`src/rtl/sram_scan_ctrl.sv`:
```
// sram_scan_ctrl: serial scan-chain controller for the OpenRAM test chip SRAM mux.
// A command frame {sel, burst_len, port0, port1..} is shifted in through scan_in
// and executed on go. Each beat issues one access per port for one cycle and then
// captures read data for one cycle. Read data can be compared against the frame din
// fields, and it can be copied back into the chain for scan-out.
//
// Ports:
//   clk, reset                      clock, async active-high reset
//   scan_en, scan_in, scan_out      serial chain shift / data
//   sram_load                       copy captured read data into chain din fields
//   go                              start the operation held in the chain
//   compare_en, err_clr             readback compare enable, clear of error state
//   busy, done                      operation in progress, end-of-operation pulse
//   mismatch, err_count             sticky compare fail, saturating error count
//   sram_sel/csb/web/wmask/addr/din macro interface outputs (registered)
//   sram_dout                       read data from the selected macro
module sram_scan_ctrl #(
  parameter int unsigned SEL_W   = 4,
  parameter int unsigned ADDR_W  = 16,
  parameter int unsigned DATA_W  = 32,
  parameter int unsigned MASK_W  = 4,
  parameter int unsigned NPORTS  = 2,
  parameter int unsigned BURST_W = 8
) (
  input  logic                       clk,
  input  logic                       reset,
  input  logic                       scan_en,
  input  logic                       scan_in,
  output logic                       scan_out,
  input  logic                       sram_load,
  input  logic                       go,
  input  logic                       compare_en,
  input  logic                       err_clr,
  output logic                       busy,
  output logic                       done,
  output logic                       mismatch,
  output logic [15:0]                err_count,
  output logic [SEL_W-1:0]           sram_sel,
  output logic [NPORTS-1:0]          sram_csb,
  output logic [NPORTS-1:0]          sram_web,
  output logic [NPORTS*MASK_W-1:0]   sram_wmask,
  output logic [NPORTS*ADDR_W-1:0]   sram_addr,
  output logic [NPORTS*DATA_W-1:0]   sram_din,
  input  logic [NPORTS*DATA_W-1:0]   sram_dout
);

  localparam int unsigned PORT_W  = ADDR_W + DATA_W + 2 + MASK_W;
  localparam int unsigned CHAIN_W = SEL_W + BURST_W + NPORTS * PORT_W;

  // Field offsets inside one port field {addr, din, csb, web, wmask}
  localparam int unsigned OffWmask = 0;
  localparam int unsigned OffWeb   = MASK_W;
  localparam int unsigned OffCsb   = MASK_W + 1;
  localparam int unsigned OffDin   = MASK_W + 2;
  localparam int unsigned OffAddr  = MASK_W + 2 + DATA_W;
  localparam int unsigned OffBurst = NPORTS * PORT_W;
  localparam int unsigned OffSel   = OffBurst + BURST_W;

  typedef enum logic [1:0] {StIdle, StIssue, StCapture} state_e;

  state_e                     state_q, state_d;
  logic [CHAIN_W-1:0]         chain_q, chain_d;
  logic [CHAIN_W-1:0]         frame_q, frame_d;
  logic [BURST_W-1:0]         beat_q, beat_d;
  logic [NPORTS*DATA_W-1:0]   dout_q, dout_d;
  logic                       mismatch_q, mismatch_d;
  logic [15:0]                err_q, err_d;
  logic                       busy_q, busy_d;
  logic                       done_q, done_d;
  logic [SEL_W-1:0]           sel_q, sel_d;
  logic [NPORTS-1:0]          csb_q, csb_d;
  logic [NPORTS-1:0]          web_q, web_d;
  logic [NPORTS*MASK_W-1:0]   wmask_q, wmask_d;
  logic [NPORTS*ADDR_W-1:0]   addr_q, addr_d;
  logic [NPORTS*DATA_W-1:0]   din_q, din_d;
  logic [1:0]                 fail_cnt;
  logic [16:0]                err_sum;

  always_comb begin
    state_d    = state_q;
    chain_d    = chain_q;
    frame_d    = frame_q;
    beat_d     = beat_q;
    dout_d     = dout_q;
    mismatch_d = mismatch_q;
    err_d      = err_q;
    done_d     = 1'b0;
    sel_d      = sel_q;
    csb_d      = '1;
    web_d      = '1;
    wmask_d    = wmask_q;
    addr_d     = addr_q;
    din_d      = din_q;
    fail_cnt   = '0;
    err_sum    = '0;

    case (state_q)
      StIdle: begin
        if (scan_en) begin
          chain_d = {chain_q[CHAIN_W-2:0], scan_in};
        end else if (go) begin
          state_d = StIssue;
          frame_d = chain_q;
          beat_d  = '0;
        end else if (sram_load) begin
          for (int unsigned p = 0; p < NPORTS; p++) begin
            chain_d[(NPORTS-1-p)*PORT_W + OffDin +: DATA_W] = dout_q[p*DATA_W +: DATA_W];
          end
        end
      end
      StIssue: state_d = StCapture;
      StCapture: begin
        for (int unsigned p = 0; p < NPORTS; p++) begin
          // Only selected read ports capture and compare
          if (!frame_q[(NPORTS-1-p)*PORT_W + OffCsb] && frame_q[(NPORTS-1-p)*PORT_W + OffWeb]) begin
            dout_d[p*DATA_W +: DATA_W] = sram_dout[p*DATA_W +: DATA_W];
            if (compare_en && (sram_dout[p*DATA_W +: DATA_W] !=
                               frame_q[(NPORTS-1-p)*PORT_W + OffDin +: DATA_W])) begin
              fail_cnt = fail_cnt + 2'd1;
            end
          end
        end
        if (beat_q == frame_q[OffBurst +: BURST_W]) begin
          state_d = StIdle;
          done_d  = 1'b1;
        end else begin
          beat_d  = beat_q + 1'b1;
          state_d = StIssue;
        end
      end
      default: state_d = StIdle;
    endcase

    err_sum = {1'b0, err_q} + 17'(fail_cnt);
    if (fail_cnt != 2'd0) begin
      mismatch_d = 1'b1;
      err_d      = err_sum[16] ? 16'hFFFF : err_sum[15:0];
    end
    // Clear wins over a coincident increment
    if (err_clr) begin
      mismatch_d = 1'b0;
      err_d      = '0;
    end

    busy_d = (state_d != StIdle);

    if (state_q == StIdle && state_d == StIssue) begin
      sel_d = frame_d[OffSel +: SEL_W];
    end

    // Outputs are registered, so they are computed from the next-state frame/beat
    if (state_d == StIssue) begin
      for (int unsigned p = 0; p < NPORTS; p++) begin
        csb_d[p]                     = frame_d[(NPORTS-1-p)*PORT_W + OffCsb];
        web_d[p]                     = frame_d[(NPORTS-1-p)*PORT_W + OffWeb];
        wmask_d[p*MASK_W +: MASK_W]  = frame_d[(NPORTS-1-p)*PORT_W + OffWmask +: MASK_W];
        din_d[p*DATA_W +: DATA_W]    = frame_d[(NPORTS-1-p)*PORT_W + OffDin +: DATA_W];
        addr_d[p*ADDR_W +: ADDR_W]   = frame_d[(NPORTS-1-p)*PORT_W + OffAddr +: ADDR_W] +
                                       ADDR_W'(beat_d);
      end
    end
  end

  always_ff @(posedge clk or posedge reset) begin
    if (reset) begin
      state_q    <= StIdle;
      chain_q    <= '0;
      frame_q    <= '0;
      beat_q     <= '0;
      dout_q     <= '0;
      mismatch_q <= 1'b0;
      err_q      <= '0;
      busy_q     <= 1'b0;
      done_q     <= 1'b0;
      sel_q      <= '0;
      csb_q      <= '1;
      web_q      <= '1;
      wmask_q    <= '0;
      addr_q     <= '0;
      din_q      <= '0;
    end else begin
      state_q    <= state_d;
      chain_q    <= chain_d;
      frame_q    <= frame_d;
      beat_q     <= beat_d;
      dout_q     <= dout_d;
      mismatch_q <= mismatch_d;
      err_q      <= err_d;
      busy_q     <= busy_d;
      done_q     <= done_d;
      sel_q      <= sel_d;
      csb_q      <= csb_d;
      web_q      <= web_d;
      wmask_q    <= wmask_d;
      addr_q     <= addr_d;
      din_q      <= din_d;
    end
  end

  assign scan_out   = chain_q[CHAIN_W-1];
  assign busy       = busy_q;
  assign done       = done_q;
  assign mismatch   = mismatch_q;
  assign err_count  = err_q;
  assign sram_sel   = sel_q;
  assign sram_csb   = csb_q;
  assign sram_web   = web_q;
  assign sram_wmask = wmask_q;
  assign sram_addr  = addr_q;
  assign sram_din   = din_q;

endmodule

```
`config.mk`:
```
export PLATFORM = asap7
export DESIGN_NAME = sram_scan_ctrl
export DESIGN_NICKNAME = d
export VERILOG_FILES = /design/src/rtl/sram_scan_ctrl.sv
export SDC_FILE = /design/constraint.sdc
export NUM_CORES = 1
export LEC_CHECK = 0
export BUFFER_PORTS_ARGS = -buffer_cell BUFx2_ASAP7_75t_R
export CAP_MARGIN = 5
export CORE_MARGIN = 3
export CORE_UTILIZATION = 45
export CORNER = BC
export CTS_CLUSTER_DIAMETER = 50
export DETAILED_ROUTE_END_ITERATION = 8
export PLACE_DENSITY = 0.68
export REMOVE_ABC_BUFFERS = 1
export SLEW_MARGIN = 5
export SYNTH_ARGS = -nofsm -noshare
export SYNTH_HDL_FRONTEND = slang
export SYNTH_SLANG_ARGS = --single-unit
```
`constraint.sdc`:
```
# times in ps, capacitances in fF
create_clock -name clk -period 2220 [get_ports clk]
set_input_delay 444 -clock clk [delete_from_list [all_inputs] [get_ports clk]]
set_output_delay 444 -clock clk [all_outputs]
set_load 2 [all_outputs]
```
`asap7_excerpts/config.mk`:
```
# Excerpt of asap7/config.mk
# A value set with ?= is a default, which the design's own settings replace.
export DONT_USE_CELLS          = *x1p*_ASAP7* *xp*_ASAP7*
export DONT_USE_CELLS          += SDF* ICG*
export IO_PLACER_H             ?= M4
export IO_PLACER_V             ?= M5
export PLACE_DENSITY ?= 0.60
export MIN_ROUTING_LAYER       ?= M2
export MIN_CLK_ROUTING_LAYER   ?= M4
export MAX_ROUTING_LAYER       ?= M7
```
`asap7_excerpts/tech.lef`:
```
# Excerpt of asap7/lef/asap7_tech_1x_201209.lef
LAYER M1
  TYPE ROUTING ;
  DIRECTION VERTICAL ;
  PITCH 0.036 ;
  WIDTH 0.018 ;
END M1
LAYER M2
  TYPE ROUTING ;
  DIRECTION HORIZONTAL ;
  WIDTH 0.018 ;
  PITCH 0.045 0.036 ;
END M2
LAYER M3
  TYPE ROUTING ;
  DIRECTION VERTICAL ;
  PITCH 0.036 ;
  WIDTH 0.018 ;
END M3
LAYER M4
  TYPE ROUTING ;
  DIRECTION HORIZONTAL ;
  PITCH 0.048 ;
  WIDTH 0.024 ;
END M4
LAYER M5
  TYPE ROUTING ;
  DIRECTION VERTICAL ;
  PITCH 0.048 ;
  WIDTH 0.024 ;
END M5
LAYER M6
  TYPE ROUTING ;
  DIRECTION HORIZONTAL ;
  PITCH 0.064 ;
  WIDTH 0.032 ;
END M6
LAYER M7
  TYPE ROUTING ;
  DIRECTION VERTICAL ;
  PITCH 0.064 ;
  WIDTH 0.032 ;
  TYPE ROUTING ;
  DIRECTION VERTICAL ;
END M7
# Excerpt of asap7/lef/asap7sc7p5t_28_R_1x_220121a.lef
SITE asap7sc7p5t
  CLASS CORE ;
  SIZE 0.054 BY 0.270 ;
END asap7sc7p5t
```
`asap7_excerpts/setRC.tcl`:
```
# Excerpt of asap7/setRC.tcl
# kohm/um and fF/um, for estimates until the routed wires are extracted.
set_layer_rc -layer M2 -resistance 4.62311E-02 -capacitance 1.84542E-01
set_layer_rc -layer M3 -resistance 3.63251E-02 -capacitance 1.53955E-01
set_layer_rc -layer M4 -resistance 2.03083E-02 -capacitance 1.89434E-01
set_layer_rc -layer M5 -resistance 1.93005E-02 -capacitance 1.71593E-01
set_layer_rc -layer M6 -resistance 1.18619E-02 -capacitance 1.76146E-01
set_layer_rc -layer M7 -resistance 1.25311E-02 -capacitance 1.47030E-01
set_wire_rc -signal -resistance 3.23151E-02 -capacitance 1.73323E-01
set_wire_rc -clock -resistance 5.13971E-02 -capacitance 1.44549E-01
```
`asap7_excerpts/cells.lib`:
```
/* Parts of the Liberty data used for synthesis and timing (excerpt, values as in the source).
   Cells: for some kinds of gate, the type with the most total area after synthesis. It also covers
   part of the worst setup path after layout. Some of that path's arcs have their delay table, with
   only the index points near the path's slews and loads. Of an arc's conditions, only those that
   set its delay on the path are kept. Further tables are examples, with their first few index
   points only. Units and nominal conditions, the same in each file, are given once. Everything else
   is left out. */
/* asap7/lib/NLDM/asap7sc7p5t_AO_RVT_FF_nldm_211120.lib.gz */
library (asap7sc7p5t_AO_RVT_FF_nldm_211120) {
  delay_model : table_lookup;
  capacitive_load_unit (1,ff);
  leakage_power_unit : "1pW";
  time_unit : "1ps";
  voltage_unit : "1V";
  nom_temperature : 0;
  nom_voltage : 0.77;
  operating_conditions (PVT_0P77V_0C) {
    process : 1;
    temperature : 0;
    voltage : 0.77;
  }
  lu_table_template (delay_template_7x7_x1) {
    variable_1 : input_net_transition;
    variable_2 : total_output_net_capacitance;
  }
  cell (AO21x1_ASAP7_75t_R) {
    area : 0.08748;
    leakage_power () {
      value : 82.0151;
    }
    pin (Y) {
      direction : output;
      function : "(A1 * A2) + (B)";
      max_capacitance : 46.08;
      timing () {
        related_pin : "B";
        timing_sense : positive_unate;
        timing_type : combinational;
        when : "(!A1 * A2)";
        cell_fall (delay_template_7x7_x1) {
          index_1 ("20, 40");
          index_2 ("1.44, 2.88, 5.76");
          values ( \
            "20.3957, 24.1997, 31.1317", \
            "23.7052, 27.5874, 34.5734" \
          );
        }
      }
    }
    pin (A1) {
      direction : input;
      capacitance : 0.620008;
    }
    pin (A2) {
      direction : input;
      capacitance : 0.634173;
    }
    pin (B) {
      direction : input;
      capacitance : 0.634463;
    }
  }
}
/* asap7/lib/NLDM/asap7sc7p5t_INVBUF_RVT_FF_nldm_220122.lib.gz */
library (asap7sc7p5t_INVBUF_RVT_FF_nldm_211120) {
  lu_table_template (delay_template_7x7_x1) {
    variable_1 : input_net_transition;
    variable_2 : total_output_net_capacitance;
  }
  cell (INVx2_ASAP7_75t_R) {
    area : 0.05832;
    pin (Y) {
      direction : output;
      function : "!A";
      max_capacitance : 92.16;
      timing () {
        related_pin : "A";
        timing_sense : negative_unate;
        timing_type : combinational;
        cell_rise (delay_template_7x7_x1) {
          index_1 ("40, 80, 160");
          index_2 ("46.08, 92.16");
          values ( \
            "75.9444, 136.188", \
            "89.9515, 150.031", \
            "117.479, 178.268" \
          );
        }
      }
    }
    pin (A) {
      direction : input;
      capacitance : 1.32045;
    }
  }
}
/* asap7/lib/NLDM/asap7sc7p5t_OA_RVT_FF_nldm_211120.lib.gz */
library (asap7sc7p5t_OA_RVT_FF_nldm_211120) {
  lu_table_template (delay_template_7x7_x1) {
    variable_1 : input_net_transition;
    variable_2 : total_output_net_capacitance;
  }
  cell (OA31x2_ASAP7_75t_R) {
    area : 0.2187;
    pin (Y) {
      direction : output;
      function : "(A1 * B1) + (A2 * B1) + (A3 * B1)";
      max_capacitance : 92.16;
      timing () {
        related_pin : "A1";
        timing_sense : positive_unate;
        timing_type : combinational;
        cell_rise (delay_template_7x7_x1) {
          index_1 ("40, 80, 160");
          index_2 ("1.44, 2.88");
          values ( \
            "30.8592, 33.5804", \
            "38.2093, 41.0814", \
            "48.9583, 52.0288" \
          );
        }
      }
    }
    pin (A1) {
      direction : input;
      capacitance : 0.976859;
    }
    pin (A2) {
      direction : input;
      capacitance : 0.981166;
    }
    pin (A3) {
      direction : input;
      capacitance : 1.15869;
    }
    pin (B1) {
      direction : input;
      capacitance : 0.556164;
    }
  }
}
/* asap7/lib/NLDM/asap7sc7p5t_SIMPLE_RVT_FF_nldm_211120.lib.gz */
library (asap7sc7p5t_SIMPLE_RVT_FF_nldm_250407) {
  lu_table_template (delay_template_7x7) {
    variable_1 : input_net_transition;
    variable_2 : total_output_net_capacitance;
  }
  power_lut_template (power_template_7x7) {
    variable_1 : input_transition_time;
    variable_2 : total_output_net_capacitance;
  }
  cell (AND2x2_ASAP7_75t_R) {
    area : 0.08748;
    cell_leakage_power : 91.3895;
    leakage_power () {
      value : 91.3895;
    }
    pin (Y) {
      direction : output;
      function : "(A * B)";
      max_capacitance : 92.16;
      timing () {
        related_pin : "A";
        timing_sense : positive_unate;
        timing_type : combinational;
        cell_fall (delay_template_7x7) {
          index_1 ("10, 20, 40, 80, 160");
          index_2 ("1.44, 2.88, 5.76, 11.52, 23.04, 46.08");
          values ( \
            "16.4898, 18.7461, 22.5859, 29.5735, 43.0813, 69.8785", \
            "19.8157, 22.0731, 25.917, 32.9184, 46.4411, 73.2667", \
            "25.0816, 27.4386, 31.3662, 38.4146, 51.9648, 78.7589", \
            "32.54, 35.0937, 39.1746, 46.3279, 59.9448, 86.7175", \
            "43.3031, 46.1448, 50.5439, 57.8752, 71.442, 98.2539" \
          );
        }
      }
    }
    pin (A) {
      direction : input;
      capacitance : 0.565527;
    }
    pin (B) {
      direction : input;
      capacitance : 0.577011;
    }
  }
  cell (NAND2x1_ASAP7_75t_R) {
    area : 0.08748;
    cell_leakage_power : 73.0228;
    leakage_power () {
      value : 73.0228;
    }
    pin (Y) {
      direction : output;
      function : "(!A) + (!B)";
      max_capacitance : 46.08;
      internal_power () {
        related_pin : "B";
        rise_power (power_template_7x7) {
          index_1 ("5, 10");
          index_2 ("0.72, 1.44, 2.88");
          values ( \
            "0.258992, 0.283162, 0.305277", \
            "0.236216, 0.257186, 0.281577" \
          );
        }
      }
    }
    pin (A) {
      direction : input;
      capacitance : 1.07898;
    }
    pin (B) {
      direction : input;
      capacitance : 1.08055;
    }
  }
  cell (NOR2x1_ASAP7_75t_R) {
    area : 0.08748;
    pin (Y) {
      direction : output;
      function : "(!A * !B)";
      max_capacitance : 46.08;
      timing () {
        related_pin : "B";
        timing_sense : negative_unate;
        timing_type : combinational;
        cell_fall (delay_template_7x7) {
          index_1 ("160, 320");
          index_2 ("0.72, 1.44, 2.88");
          values ( \
            "18.2503, 24.149, 33.5791", \
            "23.5388, 31.4111, 43.8414" \
          );
        }
      }
    }
    pin (A) {
      direction : input;
      capacitance : 1.08944;
    }
    pin (B) {
      direction : input;
      capacitance : 1.10419;
    }
  }
  cell (OR4x2_ASAP7_75t_R) {
    area : 0.11664;
    pin (Y) {
      direction : output;
      function : "(A) + (B) + (C) + (D)";
      max_capacitance : 92.16;
      timing () {
        related_pin : "C";
        timing_sense : positive_unate;
        timing_type : combinational;
        cell_fall (delay_template_7x7) {
          index_1 ("5, 10, 20");
          index_2 ("46.08, 92.16");
          values ( \
            "90.5529, 144.235", \
            "91.433, 145.147", \
            "93.1941, 146.891" \
          );
        }
      }
    }
    pin (A) {
      direction : input;
      capacitance : 0.656953;
    }
    pin (B) {
      direction : input;
      capacitance : 0.61397;
    }
    pin (C) {
      direction : input;
      capacitance : 0.611683;
    }
    pin (D) {
      direction : input;
      capacitance : 0.629715;
    }
  }
}
/* asap7/lib/NLDM/asap7sc7p5t_SEQ_RVT_FF_nldm_220123.lib */
library (asap7sc7p5t_SEQ_RVT_FF_nldm_220123) {
  power_lut_template (passive_power_template_7x1) {
    variable_1 : input_transition_time;
  }
  cell (DFFASRHQNx1_ASAP7_75t_R) {
    area : 0.37908;
    leakage_power () {
      value : 190.671;
    }
    pin (QN) {
      direction : output;
      function : "IQN";
      max_capacitance : 46.08;
    }
    pin (CLK) {
      direction : input;
      capacitance : 0.503152;
      internal_power () {
        when : "(!D * !RESETN * !SETN * !QN)";
        rise_power (passive_power_template_7x1) {
          index_1 ("5, 10");
          values ( \
            "0.3345, 0.32966" \
          );
        }
      }
    }
    pin (D) {
      direction : input;
      capacitance : 0.623429;
    }
    pin (RESETN) {
      direction : input;
      capacitance : 0.802909;
    }
    pin (SETN) {
      direction : input;
      capacitance : 1.16446;
    }
    ff (IQN,IQNN) {
      clear : "!SETN";
      clocked_on : "CLK";
      next_state : "!D";
      preset : "!RESETN";
    }
  }
}
```
After elaboration in Yosys (flattened, before gate mapping)
Index checks and enable logic that the tools add are counted.
{"block": "word_totals", "regBits": 445, "input_bits": 72, "out_inout_bits": 132, "word_cells": 80}
{"block": "classes", "addsub": 5, "eq_ne": 7, "muxes": 32, "n_bitwise": 1, "n_reduce_logical": 17}
{"op": "$mux 120", "count": 3}
{"op": "$mux 32", "count": 6}
{"op": "$ne 32x32->1", "count": 2}
{"op": "$mux 16", "count": 3}
{"op": "$add 16x8->16", "count": 2}
{"op": "$mux 8", "count": 3}
{"op": "$add 16x2->17", "count": 1}
{"op": "$mux 2", "count": 8}
{"op": "$pmux 8 s2", "count": 1}
{"op": "$add 8x1->8 const B", "count": 1}
{"op": "$eq 8x8->1", "count": 1}
{"op": "$reduce_bool 2->1", "count": 4}
{"op": "$mux 1", "count": 7}
{"op": "$pmux 2 s3", "count": 1}
{"op": "$reduce_and 2->1", "count": 3}
{"op": "$reduce_and 3->1", "count": 2}
{"op": "$logic_and 1x1->1", "count": 5}
{"op": "$eq 2x1->1 const B", "count": 2}
{"op": "$add 2x1->2 const B", "count": 1}
{"op": "$eq 2x2->1 const B", "count": 1}
{"op": "$logic_not 1->1", "count": 2}
{"op": "$logic_not 2->1", "count": 1}
{"op": "$ne 2x2->1 const B", "count": 1}
{"op": "$not 1->1", "count": 1}

Logic depth before layout (Yosys ltp)
{"block": "logic_depth", "word_depth": 13, "ltp_mapped": 22, "depth_no_buf": 18}

Worst setup path after synthesis
OpenSTA, ideal clock, no wires.
{"block": "synth_path", "path_kind": "input to register", "from": "in go", "to": "reg addr_q[31], in the netlist sram_addr[31]", "arrival_ps": 841.4, "required_time_ps": 2205.3, "setup_slack_ps": 1363.9, "stages": 18, "n_path_buf": 6, "cell_sequence": "INVx1 > OR4x1 > BUFx4f > BUFx2 > BUFx4f > BUFx4f > BUFx2 > BUFx2 > AOI21x1 > FAx1 > INVx1 > OR2x2 > AO221x1 > AND5x1 > OA211x2 > OA211x2 > AND5x1 > OA31x2"}
{"block": "synth_via", "elab_chain_cells": 4}
{"item": "from (decl)", "line_no": "31", "source": "input logic go,"}
{"item": "$mux 120", "line_no": "101", "source": "end else if (go) begin"}
{"item": "$mux 120", "line_no": "99", "source": "if (scan_en) begin"}
{"item": "$mux 120", "line_no": "97", "source": "case (state_q)"}
{"item": "via frame_d[39]", "line_no": "63", "source": "logic [CHAIN_W-1:0] frame_q, frame_d;"}
{"item": "$add 16x8->16", "line_no": "158", "source": "addr_d[p*ADDR_W +: ADDR_W] = frame_d[(NPORTS-1-p)*PORT_W + OffAddr +: ADDR_W] +"}
{"item": "to (signal assigned)", "line_no": "195", "source": "addr_q <= addr_d;"}
{"item": "to (decl)", "line_no": "74", "source": "logic [NPORTS*ADDR_W-1:0] addr_q, addr_d;"}
The timed path passes the listed nets, and every way through them passes these cells.
A chain may end at the register's enable or synchronous reset.

Final worst setup path
{"block": "layout_path", "from": "in go", "to": "reg addr_q[31], in the netlist sram_addr[31]"}
{"block": "layout_via", "elab_chain_cells": 4}
{"item": "$mux 8, or another cell as far along", "line_no": "101"}
{"item": "$mux 8, or another cell as far along", "line_no": "99"}
{"item": "$pmux 8 s2, or another cell as far along", "line_no": "97"}
{"item": "$add 16x8->16 or $eq 2x1->1 (tied branches)", "line_no": "158, 152"}
Parallel ways exist; a longest one is shown, timed or not.

The excerpt's cells in the synthesized netlist
{"cell_type": "DFFASRHQNx1", "count": 441, "total_area_um2": 167.174}
{"cell_type": "NAND2x1", "count": 221, "total_area_um2": 19.333}
{"cell_type": "AND2x2", "count": 189, "total_area_um2": 16.534}
{"cell_type": "AO21x1", "count": 186, "total_area_um2": 16.271}
{"cell_type": "NOR2x1", "count": 18, "total_area_um2": 1.575}
{"cell_type": "OA31x2", "count": 3, "total_area_um2": 0.656}
{"cell_type": "OR4x2", "count": 2, "total_area_um2": 0.233}
{"cell_type": "INVx2", "count": 3, "total_area_um2": 0.175}
{"cell_type": "types not in the excerpt (39)", "count": 1004, "total_area_um2": 95.893}
{"cell_type": "total", "count": 2067, "total_area_um2": 317.844}

Worst setup path after layout, arc by arc
Loads are pin plus wire capacitance. Wire resistance can move a delay away from a plain table lookup.
{"block": "layout_launch", "path_kind": "input to register", "port_arrival_ps": 444.0}
{"cell_type": "BUFx2", "arc": "A->Y", "edge_in_out": "rise->rise", "wire_delay_in_ps": 0.1, "in_slew_ps": 0.3, "load_cap_fF": 5.40, "arc_delay_ps": 16.9}
{"cell_type": "INVx1", "arc": "A->Y", "edge_in_out": "rise->fall", "wire_delay_in_ps": 0.3, "in_slew_ps": 19.9, "load_cap_fF": 1.86, "arc_delay_ps": 11.3}
{"cell_type": "OR4x2", "arc": "C->Y", "edge_in_out": "fall->fall", "wire_delay_in_ps": 0.2, "in_slew_ps": 14.3, "load_cap_fF": 49.59, "arc_delay_ps": 88.3}
{"cell_type": "AND2x2", "arc": "A->Y", "edge_in_out": "fall->fall", "wire_delay_in_ps": 17.7, "in_slew_ps": 151.9, "load_cap_fF": 39.40, "arc_delay_ps": 72.3}
{"cell_type": "INVx2", "arc": "A->Y", "edge_in_out": "fall->rise", "wire_delay_in_ps": 2.4, "in_slew_ps": 118.2, "load_cap_fF": 47.33, "arc_delay_ps": 95.9}
{"cell_type": "NOR2x1", "arc": "B->Y", "edge_in_out": "rise->fall", "wire_delay_in_ps": 3.6, "in_slew_ps": 169.5, "load_cap_fF": 0.70, "arc_delay_ps": 18.3}
{"cell_type": "AO21x1", "arc": "B->Y", "edge_in_out": "fall->fall", "wire_delay_in_ps": 0.1, "in_slew_ps": 26.0, "load_cap_fF": 4.15, "arc_delay_ps": 28.2}
{"cell_type": "AND2x2", "arc": "A->Y", "edge_in_out": "fall->fall", "wire_delay_in_ps": 0.2, "in_slew_ps": 25.3, "load_cap_fF": 1.89, "arc_delay_ps": 21.8}
{"cell_type": "FAx1", "arc": "CI->CON", "edge_in_out": "fall->rise", "wire_delay_in_ps": 0.2, "in_slew_ps": 9.3, "load_cap_fF": 1.01, "arc_delay_ps": 16.3}
{"cell_type": "INVx1", "arc": "A->Y", "edge_in_out": "rise->fall", "wire_delay_in_ps": 0.1, "in_slew_ps": 31.3, "load_cap_fF": 2.98, "arc_delay_ps": 17.0}
{"cell_type": "AND2x2", "arc": "A->Y", "edge_in_out": "fall->fall", "wire_delay_in_ps": 0.1, "in_slew_ps": 21.8, "load_cap_fF": 0.86, "arc_delay_ps": 19.3}
{"cell_type": "AO221x1", "arc": "C->Y", "edge_in_out": "fall->fall", "wire_delay_in_ps": 0.1, "in_slew_ps": 7.0, "load_cap_fF": 1.21, "arc_delay_ps": 23.2}
{"cell_type": "AND5x1", "arc": "B->Y", "edge_in_out": "fall->fall", "wire_delay_in_ps": 0.1, "in_slew_ps": 11.7, "load_cap_fF": 1.92, "arc_delay_ps": 19.6}
{"cell_type": "OA211x2", "arc": "A1->Y", "edge_in_out": "fall->fall", "wire_delay_in_ps": 0.2, "in_slew_ps": 12.7, "load_cap_fF": 2.66, "arc_delay_ps": 26.2}
{"cell_type": "OAI21x1", "arc": "A2->Y", "edge_in_out": "fall->rise", "wire_delay_in_ps": 0.3, "in_slew_ps": 14.4, "load_cap_fF": 8.35, "arc_delay_ps": 29.1}
{"cell_type": "OA31x2", "arc": "A1->Y", "edge_in_out": "rise->rise", "wire_delay_in_ps": 0.3, "in_slew_ps": 55.1, "load_cap_fF": 1.17, "arc_delay_ps": 33.1}
{"cell_type": "OA31x2", "arc": "A2->Y", "edge_in_out": "rise->rise", "wire_delay_in_ps": 0.1, "in_slew_ps": 9.6, "load_cap_fF": 0.85, "arc_delay_ps": 19.5}
{"block": "layout_capture", "arrival_ps": 1026.2, "required_time_ps": 2275.3, "setup_slack_ps": 1249.0}

==> impl_metrics.csv <==
group,metric,value,unit
power,power_density,1360,nW/µm²
sta,tightest_slew,345,ps
floorplan,dieArea,1060,µm²
cts,htreeDepth,1,
drt,antenna_left,0,
finish,nNetsFinal,2704,
cts,cts_tree,"done",
drt,avgRoutedWirePerCell,2.48,µm
cts,clk_path_buf_depth,3,
drt,drc_errors,0,
worst_setup_path,arrival,1026,ps
sta,drv_slew,21,
cts,cts_root_buffer,"BUFx8",
global_routing,overflow,0,
worst_setup_path,end_kind,"register",
run_status,violations,"max-slew violations",
cts,clk_latency,77,ps
placed_design,port_buffers,203,
synthesis,netlist_instances,2067,
floorplan,die_h,32.6,µm
worst_setup_path,cp-start-kind,"input pin",
cts,cts_sinks,441,
synthesis,ys_warn_count,1,
job,maxCapViolations,0,
sta,setup_ws,1249,ps
worst_setup_path,cp_slowest_cell,"INVx2",
sta,finalHoldViolations,0,
sta,tns,0,ps
cts,cts_hold_buf,0,
drt,first_iter_violations,616,
synthesis,async_reset_ff_share,100,%
floorplan,rows,97,
drt,vias_per_cell,7.27,
floorplan,ios,204,
cts,clk_pin_slew,13,ps
placed_design,pre_cts_ws,1183,ps
global_routing,grt_usage,7.80,%
global_routing,grt_pass1_wl,10900,µm
worst_setup_path,crit_top_cell,"AND2x2",
worst_setup_path,worstSetupPathType,"input pin to register",
cts,postCtsResizedCells,0,
worst_setup_path,path_max_fanout,53,
sta,whs,37.3,ps
floorplan,die_w,32.6,µm
floorplan,core_area,694,µm²
placed_design,hpwl,4990,µm
worst_setup_path,cp.buffers_inverters,4,
global_routing,grt_pass1_vias,18631,
floorplan,start_util,45.8,%
worst_setup_path,timing.critical_path.cells,"BUFx2, INVx1, OR4x2, AND2x2, INVx2, NOR2x1, AO21x1, AND2x2, FAx1, INVx1, AND2x2, AO221x1, AND5x1, OA211x2, OAI21x1, OA31x2, OA31x2",
sta,finClkSkew,11.1,ps
sta,fmax,1030,MHz
worst_setup_path,path_delay_family,"simple AND/OR/NAND/NOR gates",
min_path,min_path_type,"register to register",
synthesis,ys.flop_type,"DFFASRHQNx1",
sta,min_period,971,ps
sta,rsz0062_at_grt,"no",
sta,setup_viol,0,
drt,vias,20979,
run_status,outcome,"complete, but fails checks",
worst_setup_path,crit_required,2275,ps
finish,drive_above_1_share,31.5,%
sta,slew_headroom,-7.90,%
cts,numCtsBuffers,24,
cts,post-cts-setup-buffers,0,
synthesis,avgSynthCellArea,0.154,µm²
power,max-vdd-ir-drop,942,µV
placed_design,finalWeightedCongestion,0.582,
drt,first_pass_iters,4,
finish,fillCellCount,3558,
synthesis,synth_top_area_share,52.6,%
synthesis,yosysTopAreaCell,"DFFASRHQNx1",
drt,routed_wl,7160,µm
global_routing,grt_max_degree,136,
synthesis,syn-cell-area,318,µm²
synthesis,synth_most_common_cell,"DFFASRHQNx1",
finish,area_delta_synth_final,13.5,%
synthesis,synth.top_cells.by_area,"DFFASRHQNx1 53%, NAND2x1 6.1%, AND2x2 5.2%",
finish,diodes,0,
worst_setup_path,critical_path.max_stage_delay,96,ps
synthesis,synth-seq-cells,441,
synthesis,ys_types,47,
power,p_leak,202,nW
sta,finalCritPeriodShare,43.7,%
synthesis,synth_commonest_cells,"441 x DFFASRHQNx1, 247 x INVx1, 221 x NAND2x1, 189 x AND2x2, 186 x AO21x1",
synthesis,seq_area_frac_synth,52.6,%
-- registers in the layout, indices dropped and copies added (netlist names), 8 cells and up --
signal      flops
chain_q       120
frame_q       116
err_count      16
dout_q         64
sram_addr      32
sram_din       64
beat_q          8
sram_wmask      8
-- cell families (layout without fill, tap and decap cells) --
| logic type | Yosys count | in the layout | synth area share (%) |
|---|---|---|---|
| buffers and inverters | 373 | 508 | 6.56 |
| and+or+nand+nor | 571 | 571 | 16.2 |
| DFF | 441 | 441 | 52.6 |
| other | 1 | 441 | 0.0138 |
| adders and majority gates | 14 | 14 | 0.693 |
| AOI/OAI and AO/OA | 565 | 565 | 18.8 |
| xor gates and xnor gates | 102 | 102 | 5.15 |
-- cell usage in the layout (no fill, tap or decap), drive strengths merged, types with 11 or more instances in the layout --
| master | count |
|---|---|
| NOR2 | 18 |
| AO221 | 13 |
| INV | 255 |
| XOR2 | 46 |
| AND2 | 189 |
| OR3 | 41 |
| AO21 | 186 |
| DFFASRHQN | 441 |
| OR4 | 17 |
| AND3 | 37 |
| OR2 | 11 |
| OA211 | 78 |
| AOI21 | 97 |
| OA21 | 158 |
| TIEHI | 441 |
| XNOR2 | 56 |
| NAND2 | 221 |
| AND4 | 16 |
| BUF | 253 |
-- worst paths after layout --
| check | startpoint | to | slack (ps) | depth (start not counted) |
|---|---|---|---|---|
| max in group asynchronous | reset | dout_q[30] | 1637 | 4 |
| max | go | sram_addr[31] | 1249 | 17 |
| min reg2reg | frame_q[56] | frame_q[56] | 37 | 1 |
| min | frame_q[56] | frame_q[56] | 37 | 1 |
| max reg2reg | beat_q[2] | sram_addr[31] | 1559 | 17 |
| min in group asynchronous | reset | sram_din[43] | 387 | 2 |
-- layer usage --
layer  global-route usage, %  wire length, µm  vias up
M1                         -                -     7419
M2                      18.5             2690    12136
M3                      15.1             3380     1233
M4                      2.41              779      191
M5                      2.19              315        0
M6                         0                0        0
M7                         0                0        -
-- per-stage QoR --
step	instance area (µm²)	std cells	util, %	total power [mW]
finish	361	2885	51.9	0.491
global route	361	2885	51.9	0.505
CTS	360	2884	51.9	0.494
detailed placement	351	2843	50.5	0.276
global placement	351	2842	50.5	0.276
floorplan	327	2384	-	0.277
-- power breakdown --
group	internal [mW]	switching, mW
Combinational	0.0190	0.0265
Clock	0.115	0.105
Sequential	0.222	0.00274
Total	0.357	0.134
-- cell type report --
cell class	count	area (µm²)	area share, %
repair buffers	217	16.6	4.60
tie cells	441	19.3	5.35
clock inverters	5	0.408	0.113
clock buffers	36	9.11	2.53
flip-flops and latches	441	167	46.3
inverters	250	11.1	3.06
multi-input cells	1252	130	36.0
well taps	243	7.09	1.96
Note: power is estimated with default switching activity, not from simulation.
